===== config.mk =====
export PLATFORM = ihp-sg13g2
export DESIGN_NAME = pipe_stage_skid
export DESIGN_NICKNAME = d
export VERILOG_FILES = /design/src/rtl/pipe_stage_skid.sv
export SDC_FILE = /design/constraint.sdc
export NUM_CORES = 1
export LEC_CHECK = 0
export BUFFER_PORTS_ARGS = -buffer_cell sg13g2_buf_2
export CORE_ASPECT_RATIO = 1.5
export CORE_UTILIZATION = 50
export DETAILED_ROUTE_END_ITERATION = 12
export GPL_TIMING_DRIVEN = 0
export PLACE_DENSITY = 0.74
export SLEW_MARGIN = 40
export SYNTH_ARGS = -nofsm -noshare
export SYNTH_HDL_FRONTEND = slang
export SYNTH_SLANG_ARGS = --single-unit

===== constraint.sdc =====
create_clock -name clk -period 8.52 [get_ports clk]
set_input_delay 0.426 -clock clk [delete_from_list [all_inputs] [get_ports clk]]
set_output_delay 0.426 -clock clk [all_outputs]
set_load 0.02 [all_outputs]

===== src/rtl/pipe_stage_skid.sv =====
// EX->MEM pipeline register with valid/ready handshake, registered in_ready and a 2-entry skid buffer.
// Optional PIPE_STATS_EN adds saturating stall/flush counters (stat_stall, stat_flush).
module pipe_stage_skid #(
  parameter int REG_W     = 32,
  parameter int RADDR_W   = 5,
  parameter int PAYLOAD_W = 104
) (
  input  logic                 clk,
  input  logic                 rst,
  input  logic                 flush,
  input  logic                 in_valid,
  output logic                 in_ready,
  input  logic [RADDR_W-1:0]   in_rd_addr,
  input  logic                 in_rd_write,
  input  logic                 in_rd_load,
  input  logic [REG_W-1:0]     in_rd_data,
  input  logic [PAYLOAD_W-1:0] in_payload,
  output logic                 out_valid,
  input  logic                 out_ready,
  output logic [RADDR_W-1:0]   out_rd_addr,
  output logic                 out_rd_write,
  output logic                 out_rd_load,
  output logic [REG_W-1:0]     out_rd_data,
  output logic [PAYLOAD_W-1:0] out_payload,
  output logic                 fwd_valid,
  output logic [RADDR_W-1:0]   fwd_rd_addr,
  output logic [REG_W-1:0]     fwd_rd_data,
  output logic                 load_hazard
`ifdef PIPE_STATS_EN
  ,
  output logic [31:0]          stat_stall,
  output logic [31:0]          stat_flush
`endif
);

  typedef struct packed {
    logic [RADDR_W-1:0]   rd_addr;
    logic                 rd_write;
    logic                 rd_load;
    logic [REG_W-1:0]     rd_data;
    logic [PAYLOAD_W-1:0] payload;
  } entry_t;

  typedef enum logic [1:0] {EMPTY, ONE, TWO} state_e;

  state_e state_q, state_d;
  entry_t head_q, head_d;
  entry_t skid_q, skid_d;
  logic   in_ready_q, in_ready_d;
  entry_t in_entry;
  logic   acc, pop;

  assign in_entry = '{rd_addr: in_rd_addr, rd_write: in_rd_write, rd_load: in_rd_load,
                      rd_data: in_rd_data, payload: in_payload};
  assign acc = in_valid & in_ready_q;
  assign pop = out_valid & out_ready;

  // NOTE: data registers are reset (not just the state) because an empty stage must present all-zero outputs.
  always_ff @(posedge clk or posedge rst) begin
    if (rst) begin
      state_q    <= EMPTY;
      in_ready_q <= 1'b1;
      head_q     <= '0;
      skid_q     <= '0;
    end else begin
      // NOTE: non-blocking assignments so every flop samples the pre-edge values.
      state_q    <= state_d;
      in_ready_q <= in_ready_d;
      head_q     <= head_d;
      skid_q     <= skid_d;
    end
  end

  always_comb begin
    // NOTE: hold-by-default assignments up front keep this block latch-free.
    state_d    = state_q;
    in_ready_d = in_ready_q;
    head_d     = head_q;
    skid_d     = skid_q;
    if (flush) begin
      state_d    = EMPTY;
      in_ready_d = 1'b1;
      head_d     = '0;
      skid_d     = '0;
    end else begin
      unique case (state_q)
        EMPTY: if (acc) begin
          head_d  = in_entry;
          state_d = ONE;
        end
        ONE: begin
          if (acc && pop) begin
            head_d = in_entry;
          end else if (acc) begin
            skid_d     = in_entry;
            state_d    = TWO;
            in_ready_d = 1'b0;
          end else if (pop) begin
            head_d  = '0;
            state_d = EMPTY;
          end
        end
        TWO: if (pop) begin
          head_d     = skid_q;
          skid_d     = '0;
          state_d    = ONE;
          in_ready_d = 1'b1;
        end
        default: begin
          state_d    = EMPTY;
          in_ready_d = 1'b1;
          head_d     = '0;
          skid_d     = '0;
        end
      endcase
    end
  end

  // Head register is zero whenever the stage is empty, so outputs need no extra gating.
  always_comb begin
    in_ready     = in_ready_q;
    out_valid    = (state_q != EMPTY);
    out_rd_addr  = head_q.rd_addr;
    out_rd_write = head_q.rd_write;
    out_rd_load  = head_q.rd_load;
    out_rd_data  = head_q.rd_data;
    out_payload  = head_q.payload;
    fwd_valid    = out_valid & head_q.rd_write & ~head_q.rd_load & (head_q.rd_addr != '0);
    fwd_rd_addr  = head_q.rd_addr;
    fwd_rd_data  = head_q.rd_data;
    load_hazard  = out_valid & head_q.rd_load & head_q.rd_write;
  end

`ifdef PIPE_STATS_EN
  logic [31:0] stat_stall_q, stat_flush_q;

  // Counters survive flush; only rst clears them.
  always_ff @(posedge clk or posedge rst) begin
    if (rst) begin
      stat_stall_q <= '0;
      stat_flush_q <= '0;
    end else begin
      if (out_valid && !out_ready && stat_stall_q != 32'hFFFF_FFFF)
        stat_stall_q <= stat_stall_q + 32'd1;
      if (flush && state_q != EMPTY && stat_flush_q != 32'hFFFF_FFFF)
        stat_flush_q <= stat_flush_q + 32'd1;
    end
  end

  assign stat_stall = stat_stall_q;
  assign stat_flush = stat_flush_q;
`endif

endmodule

==> metrics <==
first-pass GRT wire length=between 100000 and 150000 um; post-route DRC violation count=0; Vias=between 10000 and 15000; Die X=231 um; sequential area share after synthesis=0.491; crit-path max FO=8; Logic pwr share=0.147; PortBufs=329; post-synthesis cell area=~0.029 mm2; Routed Antenna Nets=0; status=completed; most used cell, CP=buf_1; Starting Density=0.506; Seq pwr share=0.523; Metal2 Wirelength=slightly above 40000 um; critical path class=register to register; Total GRT Usage=0.131; die area=between 0.07 and 0.08 mm2; vias in the first global route=between 10000 and 15000; final cycle utilization of the critical path=0.284; Tmin final=~2400 ps; Sw Share=0.202; Least-Margin Pin Slew=553 ps; Hold WS=287 ps; critical path launch point type=register; register bit total from synthesis=approximately 290; clock latency on the worst-skew pair=270 ps; cell family with most CP delay=buffers and inverters; # hold bufs at CTS=0; clock input transition at the sequential cells of the worst setup and hold paths=about 30 ps; crit-path cells=buf_2 > or2_1 > buf_4 > buf_1 > nor2b_2 > a21oi_2 > buf_8 > buf_16 > buf_1 > buf_8 > buf_1 > mux2_1; Clock power frac=0.330; number of buffers created by CTS=46; CORE AREA=0.0570 mm2; largest net degree at the start of global routing=11; I/O pin count=approximately 330; area grow syn2layout=23.5%; Final Max Tran Viols=0; total negative slack=0 ps; HPWL after DPL=61100 um; P_sw=0.784 mW; cells after synthesis=between 1500 and 2000; CTS sink cnt=289; max-cap violation count=0; maximum VDD drop=about 4.3 mV; H-tree depth=3; CP max stage cell=buf_1; Worst Setup End Kind=register; post-synthesis mux area share=0.0906; Fin. Hold Viols=0; well tap count=0; max-fanout violation count=0; Iter 0 DRT Violations=approximately 1100; # diodes=0; num rows=77; worst min-delay path category=input port to register; post-synth net total=about 1800; maximum root-to-sink buffer count=3; synth unique cells=24; final setup skew=~5.5 ps; WL/cell=approximately 34 um; final wirelength=76800 um; crit-path max cell delay=between 400 and 500 ps; final setup vio count=0; CTS root buf=buf_16; largest family of logic cells by synthesized area=simple AND/OR/NAND/NOR gates; largest cells by area after synthesis=dfrbpq_1, mux2_1, nand2b_1; share of cells above drive strength 1=0.213; post-synthesis compound-gate area fraction=0.156; Vias/cell=between 6 and 7; xor/xnor cell area share of the yosys netlist=0; Post-Syn Area per Cell=17.3 um2; Worst EP required=8670 ps; RSZ-0062 raised after global routing=no; Die H=around 330 um; Worst Path Arrival=2560 ps; Worst slew margin=0.779; TritonCTS clock tree=done; initial antenna violation count=0; post-CTS setup-driven buffer insertion count=0; Yosys top cell area share=0.491; Achievable Freq=414 MHz; Metal3 wire length=around 31000 um; placer congestion estimate=0.581; CP Buf/Inv Count=8; area leader, netlist=dfrbpq_1; GRT Residual Overflow=0; power per cell area=~110 mW/mm2; commonest non-fill, non-tap cell in the layout=buf_2; Pleak=~1600 nW; Synthesis Warnings=1; Pint=~3.1 mW; commonest cells after routing, fill and taps aside=buf_2, buf_1, dfrbpq_1; Layout Nets=2402; simple-gate share of the synthesized area=0.187; Metal4 Wirelength=roughly 4700 um; # resized after CTS=0; First-pass DRT Iterations=5
-- worst paths after layout --
check                             from         endpoint  slack (ps)  depth (start not counted)
min in group asynchronous          rst       skid_q[17]         740                          4
max in group asynchronous          rst  fwd_rd_data[16]        6920                          8
hold / removal               out_ready       state_q[1]         290                          2
setup / recovery            state_q[0]   out_payload[2]        6100                         12
setup reg to reg            state_q[0]   out_payload[2]        6100                         12
hold reg to reg            skid_q[105]      skid_q[105]         300                          2
-- registers in the layout (all words and copies together) (netlist names) --
signal	flops
state_q	2
in_ready	1
out_payload	104
fwd_rd_addr	5
out_rd_write	1
skid_q	143
fwd_rd_data	32
out_rd_load	1
-- worst register-to-register path, delay by kind of cell (launching register included) --
family / cells / stage delay, ps
buffers and inverters: 8 / 1630
AOI/OAI and AO/OA: 1 / 90
DFF: 1 / 170
and+or+nand+nor: 2 / 170
muxes: 1 / 240
-- power groups by stage --
stage               combinational [mW]  sequential [mW]  clock (mW)
floorplan                        0.285             2.11           0
global placement                 0.523             2.08           0
detailed placement               0.569             2.04           0
CTS                              0.573             2.03        1.28
global route                     0.614             2.04        1.33
finish                           0.572             2.03        1.28
-- Yosys cell counts, drive strengths merged --
library cell	instances
inv	4
nand2	147
nor2b	3
or2	1
nand2b	288
buf	201
nand4	143
mux2	144
dfrbpq	289
nand3b	3
a21oi	146
nor4	2
and3	1
nor3	3
nor2	2
o21ai	144
a21o	146
-- per-layer routing --
layer	share of wire	up-vias	global-route usage
Metal5	0.000039	-	0
Metal3	0.40	620	0.181
Metal1	-	7221	-
Metal4	0.061	2	0.00869
Metal2	0.54	7004	0.354
-- metrics by stage --
step                      utilization  power, mW  instance area (um2)  worst slack, ps  cells
final                           0.625       3.88                35600             6100   2257
after global routing            0.625       3.99                35600             5950   2257
after CTS                       0.625       3.89                35600             6080   2256
after detailed placement        0.585       2.61                33300             5840   2205
after global placement          0.558       2.61                31800             1040   1996
after floorplan                     -       2.39                28800             3010   1667
-- kinds of logic (layout without fill, tap and decap cells) --
family	Yosys count	count (layout)
simple gates	593	593
flops	289	289
mux	144	144
compound gates	436	436
buf+inv	205	795
-- cell type report --
| cell class | instances | area, um2 |
|---|---|---|
| fill | 2906 | 21400 |
| clock inverter | 1 | 5.44 |
| multi-input combinational | 1173 | 12500 |
| clock buffer | 50 | 2270 |
| inverter | 4 | 21.8 |
| timing repair buffer | 539 | 4510 |
| sequential | 289 | 14200 |
| buffer | 201 | 2160 |
Note: power is estimated with default switching activity, not from simulation.
